[config.mk]
export PLATFORM = ihp-sg13g2
export DESIGN_NAME = opsum_collector
export DESIGN_NICKNAME = d
export VERILOG_FILES = /design/src/rtl/pe_array_pkg.sv /design/src/rtl/opsum_wr_fifo.sv /design/src/rtl/opsum_collector.sv
export SDC_FILE = /design/constraint.sdc
export NUM_CORES = 1
export LEC_CHECK = 0
export BUFFER_PORTS_ARGS = -buffer_cell sg13g2_buf_2
export CAP_MARGIN = 20
export CELL_PAD_IN_SITES_DETAIL_PLACEMENT = 1
export CELL_PAD_IN_SITES_GLOBAL_PLACEMENT = 1
export CORE_ASPECT_RATIO = 0.6
export CORE_UTILIZATION = 41
export DETAILED_ROUTE_END_ITERATION = 16
export PLACE_DENSITY_LB_ADDON = 0.1
export SYNTH_ARGS = -nofsm -noshare
export SYNTH_HDL_FRONTEND = slang
export SYNTH_HIERARCHICAL = 1
export SYNTH_SLANG_ARGS = --single-unit
[constraint.sdc]
create_clock -name clk -period 1.7 [get_ports clk]
set_input_delay 0.34 -clock clk [delete_from_list [all_inputs] [get_ports clk]]
set_output_delay 0.34 -clock clk [all_outputs]
set_load 0.01 [all_outputs]
[src/rtl/pe_array_pkg.sv]
// Shared PE-array definitions: default GON/GLB widths and the opsum collector state set.
package pe_array_pkg;

   localparam int unsigned PSUM_DATA_SIZE = 32;
   localparam int unsigned OPSUM_NUM      = 4;
   localparam int unsigned ROW_LEN        = 4;
   localparam int unsigned ID_LEN         = 5;
   localparam int unsigned BEAT_LEN       = 8;
   localparam int unsigned ADDR_WIDTH     = 16;

   typedef enum logic [1:0] {
      ST_IDLE,
      ST_COLLECT,
      ST_DRAIN,
      ST_DONE
   } collector_state_e;

endpackage

[src/rtl/opsum_wr_fifo.sv]
// Two-entry {addr,data} FIFO with registered head; the head feeds the GLB write port directly.
module opsum_wr_fifo #(
   parameter int unsigned ADDR_WIDTH = 16,
   parameter int unsigned DATA_WIDTH = 128
) (
   input  logic                  clk,
   input  logic                  rst,
   input  logic                  push,
   input  logic [ADDR_WIDTH-1:0] push_addr,
   input  logic [DATA_WIDTH-1:0] push_data,
   input  logic                  pop,
   output logic [ADDR_WIDTH-1:0] head_addr,
   output logic [DATA_WIDTH-1:0] head_data,
   output logic [1:0]            count,
   output logic                  full,
   output logic                  empty
);

   logic [ADDR_WIDTH-1:0] tail_addr;
   logic [DATA_WIDTH-1:0] tail_data;
   logic                  push_ok;
   logic                  pop_ok;

   assign full    = (count == 2'd2);
   assign empty   = (count == 2'd0);
   assign push_ok = push && !full;
   assign pop_ok  = pop && !empty;

   always_ff @(posedge clk) begin
      if (rst) begin
         count     <= 2'd0;
         head_addr <= '0;
         head_data <= '0;
         tail_addr <= '0;
         tail_data <= '0;
      end else begin
         unique case ({push_ok, pop_ok})
            2'b10: begin
               if (empty) begin
                  head_addr <= push_addr;
                  head_data <= push_data;
               end else begin
                  tail_addr <= push_addr;
                  tail_data <= push_data;
               end
               count <= count + 2'd1;
            end
            2'b01: begin
               head_addr <= tail_addr;
               head_data <= tail_data;
               count     <= count - 2'd1;
            end
            // push_ok && pop_ok implies exactly one entry: the new beat becomes the head
            2'b11: begin
               head_addr <= push_addr;
               head_data <= push_data;
            end
            default: ;
         endcase
      end
   end

endmodule

[src/rtl/opsum_collector.sv]
// GON output-psum drain: walks (row, col, beat) over the active PE grid, pulls each beat
// with opsum_ready and forwards it with an incrementally generated GLB address.
module opsum_collector
   import pe_array_pkg::*;
#(
   parameter int unsigned PSUM_DATA_SIZE = pe_array_pkg::PSUM_DATA_SIZE,
   parameter int unsigned OPSUM_NUM      = pe_array_pkg::OPSUM_NUM,
   parameter int unsigned ROW_LEN        = pe_array_pkg::ROW_LEN,
   parameter int unsigned ID_LEN         = pe_array_pkg::ID_LEN,
   parameter int unsigned BEAT_LEN       = pe_array_pkg::BEAT_LEN,
   parameter int unsigned ADDR_WIDTH     = pe_array_pkg::ADDR_WIDTH
) (
   input  logic                                clk,
   input  logic                                rst,
   input  logic                                start,
   input  logic [ROW_LEN-1:0]                  cfg_rows,
   input  logic [ID_LEN-1:0]                   cfg_cols,
   input  logic [BEAT_LEN-1:0]                 cfg_beats,
   input  logic [ADDR_WIDTH-1:0]               cfg_base_addr,
   input  logic [ADDR_WIDTH-1:0]               cfg_row_stride,
   output logic                                busy,
   output logic                                done,
   input  logic                                opsum_enable,
   output logic                                opsum_ready,
   output logic [ROW_LEN-1:0]                  opsum_row_tag,
   output logic [ID_LEN-1:0]                   opsum_col_tag,
   input  logic [PSUM_DATA_SIZE*OPSUM_NUM-1:0] opsum_value,
   output logic                                glb_wr_en,
   input  logic                                glb_wr_ready,
   output logic [ADDR_WIDTH-1:0]               glb_wr_addr,
   output logic [PSUM_DATA_SIZE*OPSUM_NUM-1:0] glb_wr_data
);

   localparam int unsigned DATA_WIDTH = PSUM_DATA_SIZE * OPSUM_NUM;

   collector_state_e state, state_next;

   logic [ROW_LEN-1:0]    rows_q, row_q;
   logic [ID_LEN-1:0]     cols_q, col_q;
   logic [BEAT_LEN-1:0]   beats_q, beat_q;
   logic [ADDR_WIDTH-1:0] stride_q, addr_q, row_base_q;

   logic       cfg_empty;
   logic       accept;
   logic       beat_last, col_last, row_last, job_last;
   logic       launch;
   logic       fifo_full, fifo_empty, fifo_pop;
   logic [1:0] fifo_count;

   assign cfg_empty = (cfg_rows == '0) || (cfg_cols == '0) || (cfg_beats == '0);
   assign launch    = (state == ST_IDLE) && start;
   assign accept    = opsum_ready && opsum_enable;
   assign beat_last = (beat_q == beats_q - BEAT_LEN'(1));
   assign col_last  = (col_q == cols_q - ID_LEN'(1));
   assign row_last  = (row_q == rows_q - ROW_LEN'(1));
   assign job_last  = beat_last && col_last && row_last;
   assign glb_wr_en = !fifo_empty;
   assign fifo_pop  = glb_wr_en && glb_wr_ready;

   always_ff @(posedge clk) begin
      if (rst) begin
         state <= ST_IDLE;
      end else begin
         state <= state_next;
      end
   end

   always_comb begin
      state_next    = state;
      busy          = 1'b0;
      done          = 1'b0;
      opsum_ready   = 1'b0;
      opsum_row_tag = '0;
      opsum_col_tag = '0;
      unique case (state)
         ST_IDLE: begin
            if (start) begin
               state_next = cfg_empty ? ST_DONE : ST_COLLECT;
            end
         end
         ST_COLLECT: begin
            busy          = 1'b1;
            opsum_ready   = !fifo_full;
            opsum_row_tag = row_q;
            opsum_col_tag = col_q;
            if (accept && job_last) begin
               state_next = ST_DRAIN;
            end
         end
         // leave as soon as the FIFO is known to be empty after this edge
         ST_DRAIN: begin
            busy = 1'b1;
            if (fifo_empty || ((fifo_count == 2'd1) && fifo_pop)) begin
               state_next = ST_DONE;
            end
         end
         ST_DONE: begin
            busy       = 1'b1;
            done       = 1'b1;
            state_next = ST_IDLE;
         end
         default: state_next = ST_IDLE;
      endcase
   end

   // row_base_q tracks the first address of the current row so no multiply is needed
   always_ff @(posedge clk) begin
      if (rst) begin
         rows_q     <= '0;
         cols_q     <= '0;
         beats_q    <= '0;
         stride_q   <= '0;
         row_q      <= '0;
         col_q      <= '0;
         beat_q     <= '0;
         addr_q     <= '0;
         row_base_q <= '0;
      end else if (launch) begin
         rows_q     <= cfg_rows;
         cols_q     <= cfg_cols;
         beats_q    <= cfg_beats;
         stride_q   <= cfg_row_stride;
         row_q      <= '0;
         col_q      <= '0;
         beat_q     <= '0;
         addr_q     <= cfg_base_addr;
         row_base_q <= cfg_base_addr;
      end else if (accept) begin
         if (!beat_last) begin
            beat_q <= beat_q + BEAT_LEN'(1);
            addr_q <= addr_q + ADDR_WIDTH'(1);
         end else begin
            beat_q <= '0;
            if (!col_last) begin
               col_q  <= col_q + ID_LEN'(1);
               addr_q <= addr_q + ADDR_WIDTH'(1);
            end else begin
               col_q      <= '0;
               row_q      <= row_q + ROW_LEN'(1);
               row_base_q <= row_base_q + stride_q;
               addr_q     <= row_base_q + stride_q;
            end
         end
      end
   end

   opsum_wr_fifo #(
      .ADDR_WIDTH (ADDR_WIDTH),
      .DATA_WIDTH (DATA_WIDTH)
   ) u_wr_fifo (
      .clk       (clk),
      .rst       (rst),
      .push      (accept),
      .push_addr (addr_q),
      .push_data (opsum_value),
      .pop       (fifo_pop),
      .head_addr (glb_wr_addr),
      .head_data (glb_wr_data),
      .count     (fifo_count),
      .full      (fifo_full),
      .empty     (fifo_empty)
   );

endmodule
==> flow_summary_export.csv, run 1 <==
group,metric,value,unit
outcome,status,"complete, but fails checks",
outcome,violations,"setup timing",
timing,finalClockSkew,0.00596,ns
timing,setup_slack,-0.228,ns
global_routing,grt_max_degree,9,
placed_design,place.gp.congestion,0.502,
timing,post-route-min-period,1.93,ns
pwr,p_leak,2440,nW
timing,rsz0062_at_grt,"yes",
logic_synthesis,synthDistinctLibCells,39,
worst_hold_path,worstHoldPathType,"input pin to register",
timing,finalSetupTns,-6.02,ns
drt,routed-via-count,18187,
logic_synthesis,ys.flop_type,"dfrbpq_1",
flow_run,drv_cap,0,
timing,relSlewSlack,87.1,%
worst_setup_path,critical-path-top-delay-family,"compound AO/OA/AOI/OAI gates",
global_routing,grt_usage,10.7,%
finish,layout_common_cells,"nand2_1 (543), buf_2 (400), tiehi (374), dfrbpq_1 (366), a21oi_1 (279)",
finish,final_common_cell,"nand2_1",
logic_synthesis,syn_area,0.0358,sq mm
logic_synthesis,ys_seq_elements,374,
pwr,irDropWorstVdd,13.8,mV
worst_hold_path,min_from,"cfg_row_stride[6]",
placed_design,pre_cts_ws,-0.236,ns
die,die_y,264,um
worst_setup_path,path_buf_inv,1,
placed_design,dp_hpwl,74700,um
die,nWellTaps,0,
timing,finalSetupViolCount,49,
finish,final-seq-area,0.0183,sq mm
timing,final_max_slew_viol_count,0,
clock_tree,holdBufCountCts,0,
global_routing,grtUsagemetal2,26.0,%
timing,worstMarginPinSlew,0.325,ns
clock_tree,clkLatencyLatePin,0.28,ns
worst_setup_path,r2r_setup_slack,-0.23,ns
drt,drt_wl_total,93300,um
drt,post_drt_wl_per_cell,29.0,um
worst_setup_path,startpoint,"stride_q[8]",
drt,ant_nets,0,
clock_tree,cts_buffer_depth,3,
finish,multi_input_area,0.0146,sq mm
clock_tree,clk_pin_slew,0.03,ns
global_routing,metal3_usage,17.6,%
clock_tree,cts_buffers,56,
global_routing,grt_pass1_wl,141000,um
worst_setup_path,endpoint_kind,"register",
die,pin_count,339,
clock_tree,htreeDepth,3,
placed_design,io_buffer_count,338,
finish,final_cells,3221,
timing,final_hold_viol_count,0,
logic_synthesis,avgSynthCellArea,16.2,sq um
global_routing,grt.overflow.total,0,
worst_setup_path,r2r_start,"stride_q[8]",
logic_synthesis,synthCells,2206,
logic_synthesis,ys_warn_count,4,
global_routing,grt_pass1_vias,19788,
pwr,p_per_area,484,mW/mm^2
worst_setup_path,worstPathArrival,2.07,ns
finish,drive_above_1_share,22.4,%
worst_setup_path,slowest_delay,0.20,ns
finish,area_growth,30.7,%
global_routing,grtUsagemetal4,0.0688,%
timing,fmax,0.519,GHz
clock_tree,clock-root-buffer,"buf_16",
timing,fanout_violations,0,
worst_setup_path,worstPathCellList,"xor2_1 -> nand4_1 -> a21oi_1 -> o21ai_1 -> nand3_1 -> nand4_1 -> and2_1 -> a221oi_1 -> buf_1 -> mux2_1 -> a221oi_1",
drt,via_per_inst,5.65,
worst_setup_path,worstPathRequired,1.84,ns
clock_tree,cts_tree,"built",
worst_setup_path,cp_max_fo,4,
worst_setup_path,cp-start-kind,"register",
die,rows,60,
timing,finalCritPeriodShare,113,%
die,initial_core_util,41.4,%
worst_setup_path,cpMaxStageDelayCell,"a221oi_1",
finish,diodes,0,
die,die_area,0.110,sq mm
finish,nets,3403,
global_routing,grt-busiest-layer,"Metal2",
die,die_w,417,um
logic_synthesis,ys_seq_area_share,51.1,%
placed_design,post-place-cells,3117,
clock_tree,cts.sinks,374,
die,core,0.0864,sq mm
drt,drcViolationCount,0,
drt,initialDrtViolationCount,925,
drt,drt-pass1-iter-count,5,
finish,num-fill-cells,5897,
global_routing,antenna_found_initial,0,
worst_setup_path,path_class,"register to register",
## repair_timing
| item | CTS | global route |
|---|---|---|
| setup endpoints to repair | 151 | 221 |
| pin swaps | 74 | 51 |
| setup buffers | 26 | 27 |
| resized for setup | 79 | 58 |
## routing by layer
layer | share of wire (%) | wire length [um] | up-vias
Metal5 | 0 | 0 | -
Metal4 | 1.5 | 1370 | 0
Metal3 | 45 | 41600 | 251
Metal2 | 54 | 50400 | 8492
Metal1 | - | - | 9444
## tightest hold or removal path: cells and delay by family
kind / cells / cell delay (ns)
and+or+nand+nor: 1 / 0.03
AOI/OAI and AO/OA: 1 / 0.05
buffers and inverters: 1 / 0.06
## report_power, final
group,switching [mW],internal [mW]
Clock,2.72,4.88
Combinational,1.32,0.963
Sequential,0.231,12.6
Total,4.26,18.4
## sequential cells by signal, summed over array words and instances, names as in the netlist, 5 cells and up
register,count
u_wr_fifo/tail_data,128
stride_q,16
col_q,5
u_wr_fifo/tail_addr,16
u_wr_fifo/head_addr,16
cols_q,5
u_wr_fifo/head_data,128
row_base_q,16
beat_q,8
addr_q,16
beats_q,8
## cells by family after synthesis
logic type             share of synthesized area [%]
AO/OA/AOI/OAI                                   18.9
XOR/XNOR                                        2.76
other                                         0.0405
AND/OR/NAND/NOR                                 17.3
flip-flops                                      51.1
buffers and inverters                           8.98
multiplexers                                   0.917
## synthesized netlist by cell type (all sizes together), types with 28 or more instances
library cell	n	area (sq um)
xor2	31	450
xnor2	37	537
nor2	70	512
a221oi	157	2280
inv	171	942
nand2	557	4050
o21ai	42	381
dfrbpq	374	18300
a21oi	380	3890
nand3	28	254
buf	187	2280
and2	34	310
## metrics by stage
stage | instance area (sq um) | hold WS (ns) | power [mW] | utilization (%)
floorplan | 38500 | 0.278 | 14.1 | -
global placement | 43200 | 0.289 | 15.0 | 49.9
detailed placement | 43200 | 0.294 | 15.0 | 49.9
CTS | 46400 | 0.162 | 22.7 | 53.6
global route | 46800 | 0.173 | 23.4 | 54.2
finish | 46800 | 0.233 | 22.7 | 54.2
## layout make-up
type                            count  share of cell area (%)
Clock buffer                       57                    5.52
Clock inverter                      1                  0.0155
Inverter                          171                    2.02
Multi-Input combinational cell   1472                    31.1
Sequential cell                   374                    39.2
Tie cell                          374                    5.80
Timing Repair Buffer              772                    16.3
## final timing paths
path | endpoint | cells after the start
setup / recovery | row_base_q[15] | 11
hold / removal | stride_q[6] | 3
setup reg to reg | row_base_q[15] | 11
hold reg to reg | u_wr_fifo/tail_addr[8] | 2
(Power assumes the default switching activity.)
==> inputs of run 2 (changes only) <==
--- a/config.mk
+++ b/config.mk
@@ -14,3 +14,4 @@
 export DETAILED_ROUTE_END_ITERATION = 16
-export PLACE_DENSITY_LB_ADDON = 0.1
+export PLACE_DENSITY = 0.84
+export SETUP_SLACK_MARGIN = 0.15
 export SYNTH_ARGS = -nofsm -noshare
==> constraint.sdc (replaced) <==
create_clock -name clk -period 1.7 [get_ports clk]
set_input_delay 0.17 -clock clk [delete_from_list [all_inputs] [get_ports clk]]
set_output_delay 0.17 -clock clk [all_outputs]
set_load 0.01 [all_outputs]
==> run 2 against run 1 <==
  * The flow still finishes with violations (setup timing)
  * Maximum frequency down 5.0%
  * Clock skew is 0.0014 ns higher
  * Final cell count rose by 1.9%
  * Combinational power grew 11%
  * Clock power about the same
  * Sequential power is essentially flat
  * Wire length up 13%
  * Global-route usage is 0.38 points higher
  * Die area stayed put
  * Via count rose by 7.3%
  * First-iteration DRC count increased by 32%
  * Highest routed layer is now Metal5
==> flow_summary_export.csv, run 2 (synthesis results as in run 1) <==
group,metric,value,unit
finish,top_regs,"u_wr_fifo/head_data (128), u_wr_fifo/tail_data (128)",
drt,wl_metal4,3720,um
drt,routed-via-count,19514,
worst_setup_path,worstPathRequired,1.85,ns
timing,finalSetupViolCount,40,
clock_tree,htreeDepth,3,
timing,final_hold_viol_count,0,
drt,drt-pass1-iter-count,5,
timing,whs,0.0658,ns
timing,finalCritPeriodShare,119,%
worst_setup_path,worstPathArrival,2.18,ns
clock_tree,holdBufCountCts,0,
placed_design,pre_cts_ws,-0.183,ns
worst_hold_path,worstHoldPathType,"input pin to register",
worst_setup_path,endpoint_kind,"register",
timing,finalClockSkew,0.00736,ns
drt,initialDrtViolationCount,1218,
global_routing,grt_pass1_vias,19955,
die,initial_core_util,41.4,%
die,die_area,0.110,sq mm
drt,drcViolationCount,0,
worst_setup_path,path_class,"register to register",
drt,via_per_inst,5.94,
timing,fmax,0.493,GHz
clock_tree,clkLatencyLatePin,0.28,ns
finish,area_growth,39.6,%
finish,nets,3465,
finish,fin_util,57.9,%
timing,setup_slack,-0.329,ns
outcome,status,"complete, but fails checks",
clock_tree,clock-root-buffer,"buf_16",
die,die_y,264,um
die,pin_count,339,
timing,final_max_slew_viol_count,0,
drt,post_drt_wl_per_cell,32.0,um
die,rows,60,
finish,final_common_cell,"nand2_1",
pwr,fin_total_pwr,23.0,mW
timing,worstMarginPinSlew,0.310,ns
timing,relSlewSlack,87.6,%
finish,drive_above_1_share,28.2,%
finish,diodes,0,
placed_design,io_buffer_count,338,
pwr,p_per_area,459,mW/mm^2
timing,fanout_violations,0,
timing,finalSetupTns,-5.82,ns
drt,drt_wl_total,105000,um
placed_design,dp_hpwl,76600,um
die,core,0.0864,sq mm
flow_run,drv_cap,0,
global_routing,antenna_found_initial,0,
pwr,p_leak,2300,nW
global_routing,grt_pass1_wl,146000,um
global_routing,grt_max_degree,9,
die,die_w,417,um
worst_setup_path,cp_max_fo,3,
clock_tree,cts_tree,"built",
drt,ant_nets,0,
placed_design,place.gp.congestion,0.519,
clock_tree,clk_pin_slew,0.03,ns
pwr,irDropWorstVdd,11.0,mV
clock_tree,cts_buffers,56,
timing,post-route-min-period,2.03,ns
die,nWellTaps,0,
timing,rsz0062_at_grt,"yes",
drt,wl_metal3,43700,um
outcome,violations,"setup timing",
clock_tree,cts.sinks,374,
clock_tree,cts_buffer_depth,3,
worst_setup_path,cp-start-kind,"register",
global_routing,grt.overflow.total,0,
drt,drt-metal2-wl,57800,um
finish,layout_common_cells,"nand2_1 (489), buf_2 (421), tiehi (374), dfrbpq_1 (363), buf_1 (252)",
global_routing,grt_usage,11.1,%
==> run 2: layout make-up <==
type,instances,area (sq um)
Timing Repair Buffer,834,10300
Inverter,171,949
Multi-Input combinational cell,1472,15100
Fill cell,5724,36400
Sequential cell,374,18300
Clock inverter,1,7.26
Clock buffer,57,2590
Tie cell,374,2710
==> run 2: report_power, final <==
| part | total (mW) | internal (mW) | switching, mW |
|---|---|---|---|
| Combinational | 2.54 | 1.08 | 1.46 |
| Clock | 7.63 | 4.88 | 2.75 |
| Sequential | 12.8 | 12.6 | 0.246 |
==> run 2: repair_timing <==
item | in CTS | in global routing
setup endpoints to repair | 334 | 331
setup buffers | 60 | 67
gates resized for setup | 98 | 368
pin swaps | 64 | 237
gates cloned | 0 | 0
==> run 2: routing by layer <==
layer | part of all wire (%) | GRT usage (%)
Metal4 | 3.5 | 0.218
Metal3 | 41 | 17.6
Metal5 | 0.0048 | 0
Metal2 | 55 | 27.6
==> run 2: worst paths after layout <==
path	startpoint	endpoint	slack, ns	cells past startpoint
worst max register to register	row_base_q[8]	addr_q[15]	-0.33	12
worst max-delay path	row_base_q[8]	addr_q[15]	-0.33	12
worst min-delay path	cfg_row_stride[4]	stride_q[4]	0.07	3
worst min register to register	u_wr_fifo/tail_addr[12]	u_wr_fifo/tail_addr[12]	0.30	2
==> run 2: metrics by stage <==
stage               instances  instance area [sq um]
global route             3283                  50000
CTS                      3216                  46600
finish                   3283                  50000
detailed placement       3098                  43100
floorplan                2578                  38600
global placement         3097                  43100
==> run 2: critical path, cell delays in order (launching register included) <==
cell and delay (ns):
dfrbpq_2 0.19, xor2_1 0.13, buf_2 0.12, nand4_1 0.19, a21oi_1 0.14, o21ai_1 0.14
nand3_1 0.11, nand4_1 0.17, and2_1 0.12, a221oi_1 0.22, buf_2 0.14, mux2_1 0.16
o21ai_1 0.07
==> inputs of run 3 (changes only) <==
PLACE_DENSITY = 0.74   (was 0.84)
REMOVE_ABC_BUFFERS = 1   (was unset)
==> run 3 against run 2 <==
  * The run still ends with setup timing unresolved
  * Clock-buffer cell count unchanged
  * Combinational power fell by 7%
  * Wire length shrank 8.5%
  * Critical path type unchanged
  * Via count shrank 6.1%
  * Clock power decreased by 0.7%
  * Sequential share of layout area is 2.2 points higher
  * Die area did not move
  * Worst setup slack better by 0.0048 ns
  * Sequential cell count did not move
  * Hold slack worse by 0.0070 ns
  * Maximum frequency up 0.24%
  * Critical path depth rose by 8
==> flow_summary_export.csv, run 3 (synthesis results as in run 1) <==
group,metric,value,unit
outcome,status,"complete, but fails checks",
outcome,violations,"setup timing",
finish,nets,3415,
drt,drt_wl_total,96300,um
die,initial_core_util,41.4,%
finish,postLayoutCellArea,0.0472,sq mm
worst_setup_path,worstPathRequired,1.86,ns
global_routing,antenna_found_initial,0,
die,core,0.0864,sq mm
finish,area_growth,31.8,%
timing,finalCritPeriodShare,119,%
finish,top_regs,"u_wr_fifo/head_data (128), u_wr_fifo/tail_data (128)",
placed_design,place_area,0.0429,sq mm
drt,post_drt_wl_per_cell,29.8,um
finish,fin_util,54.6,%
die,die_area,0.110,sq mm
worst_setup_path,cp-start-kind,"register",
timing,fmax,0.494,GHz
timing,fanout_violations,0,
drt,drcViolationCount,0,
timing,final_hold_viol_count,0,
pwr,irDropWorstVdd,18.7,mV
finish,layout_common_cells,"nand2_1 (542), buf_2 (426), tiehi (374), dfrbpq_1 (362), a21oi_1 (283)",
timing,final_max_slew_viol_count,0,
clock_tree,htreeDepth,3,
drt,drt-pass1-iter-count,5,
die,rows,60,
global_routing,grt.overflow.total,0,
timing,finalClockSkew,0.00680,ns
die,die_y,264,um
worst_setup_path,endpoint_kind,"register",
clock_tree,cts_buffers,56,
timing,whs,0.0588,ns
finish,final_common_cell,"nand2_1",
timing,post-route-min-period,2.02,ns
pwr,p_per_area,482,mW/mm^2
global_routing,grt_pass1_wl,143000,um
drt,ant_nets,0,
worst_setup_path,cp_max_fo,2,
timing,worstMarginPinSlew,0.310,ns
timing,finalSetupTns,-5.31,ns
die,nWellTaps,0,
clock_tree,clkLatencyLatePin,0.28,ns
global_routing,grt_pass1_vias,19607,
worst_setup_path,worstPathArrival,2.19,ns
finish,drive_above_1_share,24.0,%
clock_tree,clk_pin_slew,0.03,ns
drt,initialDrtViolationCount,1125,
pwr,p_leak,2410,nW
die,pin_count,339,
placed_design,io_buffer_count,338,
timing,finalSetupViolCount,40,
finish,num-fill-cells,5902,
die,die_w,417,um
global_routing,grt_max_degree,9,
worst_setup_path,r2r_setup_slack,-0.32,ns
finish,diodes,0,
flow_run,drv_cap,0,
timing,rsz0062_at_grt,"yes",
clock_tree,cts.sinks,374,
drt,routed-via-count,18317,
pwr,fin_total_pwr,22.8,mW
worst_setup_path,path_class,"register to register",
global_routing,grt_usage,11.0,%
drt,via_per_inst,5.67,
timing,relSlewSlack,87.6,%
clock_tree,cts_tree,"built",
placed_design,dp_hpwl,76700,um
worst_hold_path,worstHoldPathType,"input pin to register",
placed_design,place.gp.congestion,0.505,
timing,setup_slack,-0.324,ns
clock_tree,cts_buffer_depth,3,
clock_tree,clock-root-buffer,"buf_16",
-- run 3: cell types whose count changed in the layout (fill, tap and decap cells not counted), sizes merged --
cell / before / now
buf: 891 / 838
dlygate4sd3: 0 / 3
-- run 3: stage by stage --
stage	instances	setup slack (ns)
final	3233	-0.324
after global routing	3233	-0.409
after CTS	3204	-0.173
after detailed placement	3107	-0.214
after global placement	3106	-0.128
after floorplan	2391	-2.55
-- run 3: cell type report --
cell class | count | area (sq um) | area share [%]
repair buffers | 784 | 8040 | 17.0
tie cells | 374 | 2710 | 5.75
clock buffers | 57 | 2590 | 5.48
inverters | 171 | 949 | 2.01
clock inverters | 1 | 7.26 | 0.0154
flip-flops and latches | 374 | 18300 | 38.9
multi-input cells | 1472 | 14600 | 30.9
-- run 3: where the power goes --
group          switching, mW  internal (mW)
Sequential             0.237           12.6
Combinational           1.35           1.02
Clock                   2.70           4.88
-- run 3: timing repair --
item                                    4_1_cts  5_1_grt
pin swaps                                    30       78
hold endpoints to repair                      3        0
setup buffers                                36       29
resized for setup                            47      177
endpoints found under the setup margin      338      320
cloned                                        0        0
hold buffers                                  3        0
-- run 3: layer usage --
layer | share of wire [%] | wire length, um | GRT usage, %
Metal3 | 42 | 40900 | 17.3
Metal4 | 2.8 | 2700 | 0.337
Metal2 | 55 | 52700 | 27.1
Metal5 | 0.013 | 13 | 0
-- run 3: final timing paths --
kind / start / endpoint / cells after the start
max reg2reg: row_base_q[8] / addr_q[8] / 20
min reg2reg: u_wr_fifo/tail_data[122] / u_wr_fifo/tail_data[122] / 2
max: row_base_q[8] / addr_q[8] / 20
min: cfg_row_stride[11] / stride_q[11] / 3
-- run 3: critical path: stages, from the launching register on --
cell      delay (ns)
dfrbpq_2        0.18
xor2_1          0.12
buf_2           0.10
buf_2           0.08
buf_2           0.07
buf_1           0.07
buf_1           0.07
buf_1           0.07
buf_2           0.09
buf_8           0.08
buf_8           0.07
buf_8           0.07
buf_8           0.07
buf_2           0.07
buf_2           0.08
buf_2           0.07
buf_2           0.08
xor2_1          0.13
mux2_1          0.15
o21ai_1         0.10
and2_1          0.11
